<file path="src/rtl/fractal_sync_cam_ctrl.sv">
// fractal_sync_cam_ctrl: per-port request scheduler in front of the
// fractal-sync multi-port CAM. Each requester port owns a small
// IDLE/PEND/RESP FSM. A round-robin grant stage decides which pending
// ports may issue a CAM check this cycle. It suppresses same-cycle
// duplicate signatures and stores that would overflow the CAM.
// Optional statistics counters: define FRACTAL_SYNC_CAM_CTRL_STATS_EN.
module fractal_sync_cam_ctrl #(
  parameter  int unsigned N_PORTS   = 2,
  parameter  int unsigned N_LINES   = 1,
  parameter  int unsigned SIG_WIDTH = 1,
  localparam int unsigned OCC_W     = $clog2(N_LINES + 1)
) (
  input  logic                               clk_i,
  input  logic                               rst_ni,
  input  logic [N_PORTS-1:0]                 req_valid_i,
  output logic [N_PORTS-1:0]                 req_ready_o,
  input  logic [N_PORTS-1:0][SIG_WIDTH-1:0]  req_sig_i,
  output logic [N_PORTS-1:0]                 rsp_valid_o,
  input  logic [N_PORTS-1:0]                 rsp_ready_i,
  output logic [N_PORTS-1:0]                 rsp_hit_o,
  output logic [N_PORTS-1:0]                 cam_check_o,
  output logic [N_PORTS-1:0]                 cam_set_o,
  output logic [N_PORTS-1:0][SIG_WIDTH-1:0]  cam_sig_o,
  output logic [N_PORTS-1:0]                 cam_sig_valid_o,
  input  logic [N_PORTS-1:0]                 cam_present_i,
  output logic [OCC_W-1:0]                   occupancy_o
`ifdef FRACTAL_SYNC_CAM_CTRL_STATS_EN
  ,
  output logic [31:0]                        stat_hits_o,
  output logic [31:0]                        stat_stores_o,
  output logic [31:0]                        stat_stall_cycles_o
`endif
);

  localparam int unsigned RR_W  = (N_PORTS > 1) ? $clog2(N_PORTS) : 1;
  localparam int unsigned CNT_W = $clog2(N_PORTS + 1);

  typedef enum logic [1:0] {
    ST_IDLE,
    ST_PEND,
    ST_RESP
  } state_e;

  state_e                            r_state [N_PORTS];
  logic [N_PORTS-1:0][SIG_WIDTH-1:0] r_sig;
  logic [N_PORTS-1:0]                r_hit;
  logic [RR_W-1:0]                   r_rr;
  logic [OCC_W-1:0]                  r_occ;

  logic [N_PORTS-1:0]                w_pend;
  logic [N_PORTS-1:0]                w_grant;
  logic [RR_W-1:0]                   w_rr_next;
  logic [CNT_W-1:0]                  w_n_store;
  logic [CNT_W-1:0]                  w_n_hit;
  logic [OCC_W-1:0]                  w_occ_next;

  // Decode per-port state into handshake and CAM request outputs.
  always_comb begin
    w_pend          = '0;
    req_ready_o     = '0;
    rsp_valid_o     = '0;
    cam_sig_valid_o = '0;
    cam_sig_o       = '0;
    for (int unsigned p = 0; p < N_PORTS; p++) begin
      w_pend[p]          = (r_state[p] == ST_PEND);
      req_ready_o[p]     = (r_state[p] == ST_IDLE);
      rsp_valid_o[p]     = (r_state[p] == ST_RESP);
      cam_sig_valid_o[p] = w_pend[p];
      cam_sig_o[p]       = w_pend[p] ? r_sig[p] : '0;
    end
  end

  // Round-robin grant: hits always pass unless duplicated. Stores pass only
  // while lines remain. A line freed by a hit is not reused until next cycle.
  // Duplicate detection compares against every earlier pending port (not only
  // granted ones). Same signature implies same present, so the first holder
  // decides the outcome for the whole group.
  always_comb begin
    logic [31:0] v_store;
    logic [31:0] v_hit;
    logic        v_dup;
    int unsigned v_p;
    int unsigned v_q;
    v_store   = '0;
    v_hit     = '0;
    v_dup     = 1'b0;
    v_p       = 0;
    v_q       = 0;
    w_grant   = '0;
    w_rr_next = r_rr;
    for (int unsigned k = 0; k < N_PORTS; k++) begin
      v_p   = (32'(r_rr) + k) % N_PORTS;
      v_dup = 1'b0;
      for (int unsigned j = 0; j < k; j++) begin
        v_q = (32'(r_rr) + j) % N_PORTS;
        if (w_pend[v_q] && (r_sig[v_q] == r_sig[v_p])) v_dup = 1'b1;
      end
      if (w_pend[v_p] && !v_dup) begin
        if (cam_present_i[v_p]) begin
          w_grant[v_p] = 1'b1;
          v_hit        = v_hit + 32'd1;
        end else if ((32'(r_occ) + v_store) < N_LINES) begin
          w_grant[v_p] = 1'b1;
          v_store      = v_store + 32'd1;
        end
      end
      if (w_grant[v_p]) w_rr_next = RR_W'((v_p + 1) % N_PORTS);
    end
    w_n_store = CNT_W'(v_store);
    w_n_hit   = CNT_W'(v_hit);
  end

  assign w_occ_next  = OCC_W'(32'(r_occ) + 32'(w_n_store) - 32'(w_n_hit));
  assign cam_check_o = w_grant;
  assign cam_set_o   = '0;
  assign rsp_hit_o   = r_hit;
  assign occupancy_o = r_occ;

  // Port FSMs, round-robin pointer and CAM occupancy tracking.
  always_ff @(posedge clk_i or negedge rst_ni) begin
    if (!rst_ni) begin
      for (int unsigned p = 0; p < N_PORTS; p++) begin
        r_state[p] <= ST_IDLE;
      end
      r_sig <= '0;
      r_hit <= '0;
      r_rr  <= '0;
      r_occ <= '0;
    end else begin
      for (int unsigned p = 0; p < N_PORTS; p++) begin
        case (r_state[p])
          ST_IDLE: begin
            if (req_valid_i[p]) begin
              r_sig[p]   <= req_sig_i[p];
              r_state[p] <= ST_PEND;
            end
          end
          ST_PEND: begin
            if (w_grant[p]) begin
              r_hit[p]   <= cam_present_i[p];
              r_state[p] <= ST_RESP;
            end
          end
          ST_RESP: begin
            if (rsp_ready_i[p]) r_state[p] <= ST_IDLE;
          end
          default: r_state[p] <= ST_IDLE;
        endcase
      end
      r_rr  <= w_rr_next;
      r_occ <= w_occ_next;
    end
  end

`ifndef SYNTHESIS
  // Occupancy must stay within the CAM and never underflow.
  always_ff @(posedge clk_i) begin
    if (rst_ni) begin
      assert (32'(r_occ) <= N_LINES);
      assert ((32'(r_occ) + 32'(w_n_store)) >= 32'(w_n_hit));
    end
  end
`endif

`ifdef FRACTAL_SYNC_CAM_CTRL_STATS_EN
  logic        w_stall;
  logic [31:0] r_stat_hits;
  logic [31:0] r_stat_stores;
  logic [31:0] r_stat_stall;

  assign w_stall = |(w_pend & ~w_grant);

  function automatic logic [31:0] sat_add(input logic [31:0] a,
                                          input logic [31:0] b);
    logic [32:0] s;
    s = {1'b0, a} + {1'b0, b};
    return s[32] ? '1 : s[31:0];
  endfunction

  // Saturating event counters for granted hits, stores and stall cycles.
  always_ff @(posedge clk_i or negedge rst_ni) begin
    if (!rst_ni) begin
      r_stat_hits   <= '0;
      r_stat_stores <= '0;
      r_stat_stall  <= '0;
    end else begin
      r_stat_hits   <= sat_add(r_stat_hits, 32'(w_n_hit));
      r_stat_stores <= sat_add(r_stat_stores, 32'(w_n_store));
      r_stat_stall  <= sat_add(r_stat_stall, {31'b0, w_stall});
    end
  end

  assign stat_hits_o         = r_stat_hits;
  assign stat_stores_o       = r_stat_stores;
  assign stat_stall_cycles_o = r_stat_stall;
`endif

endmodule

</file>
<file path="config.mk">
export PLATFORM = asap7
export DESIGN_NAME = fractal_sync_cam_ctrl
export DESIGN_NICKNAME = d
export VERILOG_FILES = /design/src/rtl/fractal_sync_cam_ctrl.sv
export SDC_FILE = /design/constraint.sdc
export NUM_CORES = 1
export LEC_CHECK = 0
export ABC_AREA = 1
export BUFFER_PORTS_ARGS = -buffer_cell BUFx2_ASAP7_75t_R
export CAP_MARGIN = 20
export CORE_UTILIZATION = 28
export CORNER = WC
export DETAILED_ROUTE_END_ITERATION = 12
export PLACE_DENSITY = 0.5
export SETUP_SLACK_MARGIN = 40.0
export SYNTH_ARGS = -nofsm -noshare
export SYNTH_HDL_FRONTEND = slang
export SYNTH_SLANG_ARGS = --single-unit
</file>
<file path="constraint.sdc">
# times in ps, capacitances in fF
create_clock -name clk_i -period 800 [get_ports clk_i]
set_input_delay 40 -clock clk_i [delete_from_list [all_inputs] [get_ports clk_i]]
set_output_delay 40 -clock clk_i [all_outputs]
set_load 1 [all_outputs]
</file>
==> qor.csv, run 1 <==
metric;value;unit
synth_comb_area_leader;simple AND/OR/NAND/NOR gates;
die_y;8.86;µm
critPathMaxFanout;9;
reg2reg_depth;7;
rsz0062_at_grt;no;
path_depth;7;
synth-simple-area-share;33.6;%
status;complete, no violations;
power.density;7310;nW/µm²
dp_slack;290;ps
cp_data_arrival_time;540;ps
ant_nets;0;
routed_wirelength;244;µm
max_slew_margin;33.3;%
seq_area;3.79;µm²
tns;0;ps
wire_per_inst;1.27;µm
syn_inst;107;
clock_skew;4.73;ps
final_cell_mix;28 x BUFx2, 17 x NAND2x1, 15 x INVx1, 15 x OAI21x1;
cts_tree;done;
vias;948;
worst-setup-path-type;reg2out;
ctsResizeCount;0;
post-route-drc-count;0;
crit_required;760;ps
crit_path_top_delay_cell;DFFASRHQNx1;
path_cells;NOR3x1 -> OAI21x1 -> NAND2x1 -> AOI21x1 -> INVx2 -> NAND2x2 -> BUFx2;
synth_seq_cells;10;
synth_compound_area_share;21.2;%
multi_input_area;7.71;µm²
clk_latency;59;ps
synth_ff_type;DFFASRHQNx1;
cts_max_path_buffers;2;
finalHoldViolations;0;
wl_m3;107;µm
ys_seq_area_share;28.7;%
holdPathStages;3;
cts-buffers-inserted;3;
vdd_ir_drop_max;0.00111;V
grt_max_degree;11;
max_freq;1730;MHz
max_stage_delay;179;ps
layout_worst_path_cycle_share;72.5;%
maxSlewViolCount;0;
die_width;8.86;µm
vias_per_cell;4.94;
drive_above_1_share;32.4;%
startpoint_type;flip-flop;
cp_num_buf_inv;2;
ios;25;
rows;25;
start_util;28.7;%
whs;11.3;ps
grt_pass1_vias;979;
grt_pass1_wl;426;µm
wl_m2;105;µm
areaGrowthSynthToFinish;27.2;%
dpl.hpwl;210;µm
yosysWarnings;1;
synthAdderAreaFrac;0;%
layout_min_cycle_time;580;ps
grt_overflow;0;
port_buffers;22;
clkTransAtPathRegs;34;ps
place_area;16.2;µm²
leakage;153;nW
critPathTopFamily;flip-flops;
first_iter_violations;13;
die_area;78.6;µm²
n_antenna_cell;0;
final_util;36.5;%
syn_area_per_cell;0.123;µm²
maxCapViolations;0;
fillers;241;
min_path_type;in2reg;
synthXorXnorAreaFrac;3.65;%
final_nets;153;
drtPass1Iterations;2;
worst_pin_slew;214;ps
async_flop_share;100;%
core_area;45.9;µm²
worst_slack;220;ps
wl_m4;20;µm
htreeDepth;1;
cts_sinks;10;
track_usage;4.24;%
syn_area;13.2;µm²
cp-end-kind;output pin;
synth_cell_types;26;
globalplace.congestion;0.503;
design_area;16.8;µm²
cts_root_buf;BUFx2;
mostFrequentLayoutCell;BUFx2;
setup_violations;0;
## timing repair
item                      4_1_cts  5_1_grt
hold buffers                    1        2
hold endpoints to repair       10        7
setup buffers                   0        0
## state kept, by name (all words and copies together), names as in the netlist
signal and flops:
rsp_hit_o 2, r_state 4, r_rr 1, r_sig 2, occupancy_o 1
## kinds of logic (layout without fill, tap and decap cells)
family | count (synthesis) | after routing
buf+inv | 24 | 49
compound gates | 25 | 25
flops | 10 | 10
other cells | 2 | 12
xor+xnor | 3 | 3
simple gates | 43 | 43
## synthesized netlist by cell type, types with 2 or more instances
library cell  count  share of area (%)
AND2x2            3                2.0
AND3x1            4                2.7
AO21x1            3                2.0
AOI21x1           5                4.4
BUFx2             2                1.1
DFFASRHQNx1      10                 29
INVx1            15                5.0
INVx2             4                1.8
NAND2x1          17                 11
NAND2x2           2                2.2
NAND3x1           3                3.6
NOR2x1           10                6.6
OAI21x1          15                 13
XOR2x2            2                2.4
## metrics by stage
stage	power (mW)	cells
global route	0.130	192
finish	0.123	192
CTS	0.124	190
detailed placement	0.113	185
floorplan	0.101	117
global placement	0.113	185
## worst min-delay path, stage by stage
cell	delay (ps)
BUFx2	32
OAI21x1	14
OAI21x1	11
## layer usage
layer	track usage, %	vias up	part of all wire (%)
M4	1.90	15	8.2
M5	1.61	0	4.1
M2	10.1	503	43
M1	-	386	-
M7	0	-	0
M6	0	0	0
M3	7.22	44	44
## cell type report
type                            instances  share of cell area [%]
Clock buffer                            4                    2.35
Inverter                               20                    6.43
Multi-Input combinational cell         71                    46.0
Sequential cell                        10                    22.6
Tap cell                               50                    8.69
Tie cell                               12                    3.13
Timing Repair Buffer                   25                    10.9
## report_power, final
part | leakage, nW | internal, mW | switching [mW]
clock network | 6.13 | 0.00626 | 0.00426
registers | 23.7 | 0.0203 | 0.0105
logic | 123 | 0.0357 | 0.0455
total | 153 | 0.0623 | 0.0603
## path summary, 6_finish.rpt
path / to / from / slack, ps
setup reg to reg: r_state[3] / r_rr / 302
hold / removal: rsp_hit_o[0] / cam_present_i[0] / 11
hold reg to reg: rsp_hit_o[0] / rsp_hit_o[0] / 83
setup / recovery: cam_check_o[1] / r_rr / 220
max in group asynchronous: r_sig[0] / rst_ni / 750
min in group asynchronous: r_rr / rst_ni / 23
Note: power is estimated with default switching activity, not from simulation.
==> inputs of run 2 (changes only) <==
PLACE_DENSITY = 0.51   (was 0.5)
clock period = 520 ps   (was 800 ps; I/O delays follow)
==> run 2 against run 1 <==
Against the previous run:
- clock power up 52%
- core utilization up 1.9 points
- sequential power increased by 34%
- worst setup slack got worse by 160 ps
- sequential share of layout area is 1.1 points lower
- critical path depth grew 2
- via count grew 3.6%
- global-route usage shrank 0.057 points
- first-iteration DRC count decreased by 85%
- cell count increased by 5.7%
- clock skew fell by 0.64 ps
- routed wire length is 2.9% higher
==> qor.csv, run 2 (synthesis results as in run 1) <==
metric;value;unit;change
power.density;11100;nW/µm²;+52%
min_path_type;in2reg;;
start_util;28.7;%;unchanged
cts_tree;done;;
final_cell_mix;37 x BUFx2, 17 x NAND2x1, 15 x INVx1, 15 x OAI21x1;;
whs;6.87;ps;-4.41 ps
layout_min_cycle_time;459;ps;
final_cell_count_no_fill;203;;+5.7%
grt_max_degree;11;;unchanged
total_power;0.196;mW;+60%
die_area;78.6;µm²;unchanged
first_iter_violations;2;;-11
startpoint;r_rr;;
clkTransAtPathRegs;32;ps;-2 ps
routed_wirelength;251;µm;+2.9%
layout_worst_path_cycle_share;88.2;%;
maxCapViolations;0;;unchanged
vias;982;;+3.6%
ant_nets;0;;unchanged
status;complete, no violations;;
cts_sinks;10;;unchanged
crit_required;494;ps;-266 ps
rows;25;;unchanged
cts-buffers-inserted;3;;unchanged
ios;25;;unchanged
grt_pass1_vias;984;;+0.51%
die_y;8.86;µm;unchanged
grt_overflow;0;;unchanged
areaGrowthSynthToFinish;33.9;%;
dpl.hpwl;206;µm;-1.9%
final_nets;164;;+7.2%
vdd_ir_drop_max;0.00156;V;+41%
worst_pin_slew;111;ps;-103 ps
wire_per_inst;1.24;µm;-2.7%
globalplace.congestion;0.493;;-2.2%
drive_above_1_share;37.3;%;+4.9 points
dp.cells;186;;+0.54%
mostFrequentLayoutCell;BUFx2;;
max_freq;2180;MHz;
clk_latency;59;ps;about the same
startpoint_type;flip-flop;;
largest_register_ffs;4;;unchanged
setup_violations;0;;unchanged
cts_max_path_buffers;2;;unchanged
max_slew_margin;65.3;%;+32 points
drtPass1Iterations;2;;unchanged
cts_root_buf;BUFx2;;
tns;0;ps;unchanged
r2r_start;r_rr;;
grt_pass1_wl;420;µm;-1.4%
rsz0062_at_grt;no;;
cp_data_arrival_time;433;ps;-107 ps
largest_register;r_state;;
n_antenna_cell;0;;unchanged
clock_skew;4.10;ps;-0.636 ps
cp-end-kind;output pin;;
die_width;8.86;µm;unchanged
track_usage;4.19;%;-0.057 points
maxSlewViolCount;0;;unchanged
vias_per_cell;4.84;;-2.0%
core_area;45.9;µm²;unchanged
critPathMaxFanout;9;;unchanged
leakage;166;nW;+8.8%
worst-setup-path-type;reg2out;;
finalHoldViolations;0;;unchanged
hold_start;req_valid_i[1];;
post-route-drc-count;0;;unchanged
port_buffers;22;;unchanged
htreeDepth;1;;unchanged
-- run 2: per-layer routing --
metal | wire length (µm) | global-route usage, %
M3 | 115 | 7.71
M5 | 11 | 1.50
M6 | 0 | 0
M2 | 99 | 9.14
M7 | 0 | 0
M4 | 25 | 2.17
-- run 2: metrics by stage --
step	util, %	cell area, µm²	setup slack [ps]
4_1_cts	37.4	17.2	47.2
3_3_place_gp	35.4	16.2	90.0
3_5_place_dp	35.4	16.2	82.1
5_1_grt	38.5	17.7	41.9
2_1_floorplan	-	13.6	130
6_report	38.5	17.7	61.2
-- run 2: critical path: stages (launching register included) --
cell         delay, ps
DFFASRHQNx1         95
BUFx6f              46
INVx11              17
NOR3x2              28
OAI21x1             41
NAND2x1             24
AOI21x1             35
INVx2               26
NAND2x2             24
BUFx2               34
-- run 2: final timing paths --
| kind | depth (start not counted) | slack (ps) | to |
|---|---|---|---|
| worst max-delay path | 9 | 61 | cam_check_o[1] |
| worst min-delay path | 3 | 7 | r_state[0] |
| worst max register to register | 10 | 79 | occupancy_o |
| worst min register to register | 1 | 81 | rsp_hit_o[0] |
| max in group asynchronous | 3 | 482 | r_state[3] |
| min in group asynchronous | 3 | 10 | r_rr |
-- run 2: where the power goes --
part	switching [mW]	internal, mW
sequential	0.0101	0.0313
combinational	0.0784	0.0602
clock	0.00637	0.00962
total	0.0948	0.101
-- run 2: area by class of cell --
class	count	area, µm²
well taps	50	1.46
clock buffers	4	0.394
inverters	20	1.08
multi-input cells	71	7.71
fillers	252	28.3
tie cells	12	0.525
repair buffers	36	2.71
flip-flops and latches	10	3.79
-- run 2: repair_timing --
| item | in CTS | in global routing |
|---|---|---|
| resized for setup | 1 | 3 |
| pin swaps | 1 | 1 |
| endpoints found under the setup margin | 2 | 2 |
| setup buffers | 2 | 4 |
| hold buffers | 5 | 2 |
| hold endpoints to repair | 13 | 2 |
==> inputs of run 3 (changes only) <==
CORE_MARGIN = 1.2   (was default)
==> run 3 against run 2 <==
Against the previous run:
- cell area shrank 0.58%
- non-clock buffer count is the same
- core utilization up 1.4 points
- maximum frequency fell by 0.21%
- worst setup slack worse by 0.98 ps
- sequential share of layout area increased by 0.12 points
- via count grew 2.1%
==> qor.csv, run 3 (synthesis results as in run 1) <==
metric;value;unit;change
final_util;39.8;%;+1.4 points
globalplace.congestion;0.491;;-0.22%
max_slew_margin;64.0;%;-1.4 points
seq_area;3.79;µm²;unchanged
wl_m3;124;µm;+7.8%
worst_slack;60.2;ps;-0.975 ps
setup_violations;0;;unchanged
cts_max_path_buffers;2;;unchanged
routed_wirelength;274;µm;+9.2%
fillers;248;;-1.6%
grt_max_degree;11;;unchanged
grt_overflow;0;;unchanged
cts_tree;done;;
final_nets;164;;unchanged
largest_register;r_state;;
vias_per_cell;4.99;;+3.2%
clkTransAtPathRegs;34;ps;+2 ps
grt_busiest_layer;M2;;
areaGrowthSynthToFinish;33.1;%;
whs;2.50;ps;-4.37 ps
cts-buffers-inserted;3;;unchanged
drive_above_1_share;37.3;%;unchanged
port_buffers;22;;unchanged
cts_root_buf;BUFx2;;
start_util;29.9;%;+1.2 points
layout_min_cycle_time;460;ps;+0.975 ps
rows;24;;-4.0%
wire_per_inst;1.36;µm;+10%
dp_slack;57.0;ps;-25.1 ps
vdd_ir_drop_max;0.00168;V;+7.6%
core_area;44.1;µm²;-4.0%
finalHoldViolations;0;;unchanged
status;complete, no violations;;
place_area;16.2;µm²;-0.27%
htreeDepth;1;;unchanged
worst-setup-path-type;reg2out;;
grt_use_m4;2.20;%;+0.037 points
design_area;17.6;µm²;-0.58%
mostFrequentLayoutCell;BUFx2;;
dp.cells;184;;-1.1%
final_cell_mix;38 x BUFx2, 17 x NAND2x1, 15 x INVx1, 15 x OAI21x1;;
startpoint_type;flip-flop;;
maxSlewViolCount;0;;unchanged
cts_sinks;10;;unchanged
wl_m2;114;µm;+15%
die_area;85.8;µm²;+9.2%
multi_input_area;7.71;µm²;unchanged
largest_register_ffs;4;;unchanged
grt_pass1_wl;460;µm;+9.5%
worst_pin_slew;115;ps;+4.36 ps
leakage;165;nW;-0.35%
drtPass1Iterations;3;;+1
die_width;9.26;µm;+4.5%
reg2reg_slack;74;ps;-5 ps
maxCapViolations;0;;unchanged
n_antenna_cell;0;;unchanged
vias;1003;;+2.1%
m2_usage;9.41;%;+0.27 points
cp_data_arrival_time;434;ps;about the same
crit_required;494;ps;about the same
die_y;9.26;µm;+4.5%
gr-usage-m3;7.47;%;-0.25 points
wl_m4;23;µm;-8.0%
dpl.hpwl;227;µm;+10%
total_power;0.198;mW;+0.83%
clock_skew;4.16;ps;+0.0627 ps
critPathMaxFanout;6;;-3
clk_latency;60;ps;about the same
max_freq;2170;MHz;-0.21%
tns;0;ps;unchanged
cp-end-kind;output pin;;
ios;25;;unchanged
track_usage;4.21;%;+0.021 points
ant_nets;0;;unchanged
post-route-drc-count;0;;unchanged
layout_worst_path_cycle_share;88.4;%;+0.19 points
power.density;11300;nW/µm²;+1.4%
rsz0062_at_grt;no;;
grt_pass1_vias;973;;-1.1%
min_path_type;in2reg;;
final_cell_count_no_fill;201;;-0.99%
first_iter_violations;14;;+12
-- run 3: cell types whose count changed in the layout (fill, tap and decap cells not counted) --
cell    before  now
BUFx4f       0    1
BUFx6f       1    0
BUFx2       37   38
BUFx3        1    0
-- run 3: timing repair --
item / CTS / global route
endpoints found under the hold margin: 14 / 0
gates resized for setup: 0 / 1
pin swaps: 1 / 1
setup buffers: 4 / 3
hold buffers: 6 / 0
setup endpoints to repair: 2 / 2
-- run 3: worst max-delay path: stages (launching register included) --
cell and delay [ps]:
DFFASRHQNx1 101, BUFx4f 48, INVx11 17, NOR3x2 27, OAI21x1 39, NAND2x1 24
AOI21x1 30, INVx2 25, NAND2x2 25, BUFx2 35
-- run 3: cell type report --
cell class | instances | area share (%)
repair buffers | 36 | 15.2
clock buffers | 4 | 2.24
flip-flops and latches | 10 | 21.6
tie cells | 12 | 2.99
well taps | 48 | 7.97
inverters | 20 | 6.14
multi-input cells | 71 | 43.9
-- run 3: final timing paths --
| kind | startpoint | end | cells past startpoint |
|---|---|---|---|
| min in group asynchronous | rst_ni | rsp_hit_o[1] | 3 |
| min | rsp_ready_i[0] | r_state[3] | 3 |
| min reg2reg | rsp_hit_o[1] | rsp_hit_o[1] | 1 |
| max reg2reg | r_rr | occupancy_o | 10 |
| max in group asynchronous | rst_ni | r_sig[1] | 3 |
| max | r_rr | cam_check_o[1] | 9 |
-- run 3: where the power goes --
part / total, mW / leakage [nW] / switching (mW) / internal, mW
logic: 0.140 / 136 / 0.0798 / 0.0600
registers: 0.0415 / 23.7 / 0.0102 / 0.0313
clock network: 0.0164 / 6.13 / 0.00674 / 0.00963
total: 0.198 / 165 / 0.0967 / 0.101
-- run 3: per-layer routing --
metal	part of all wire [%]	vias to the layer above
M4	8.4	17
M5	4.7	0
M3	45	50
M7	0	-
M2	42	528
M1	-	408
M6	0	0
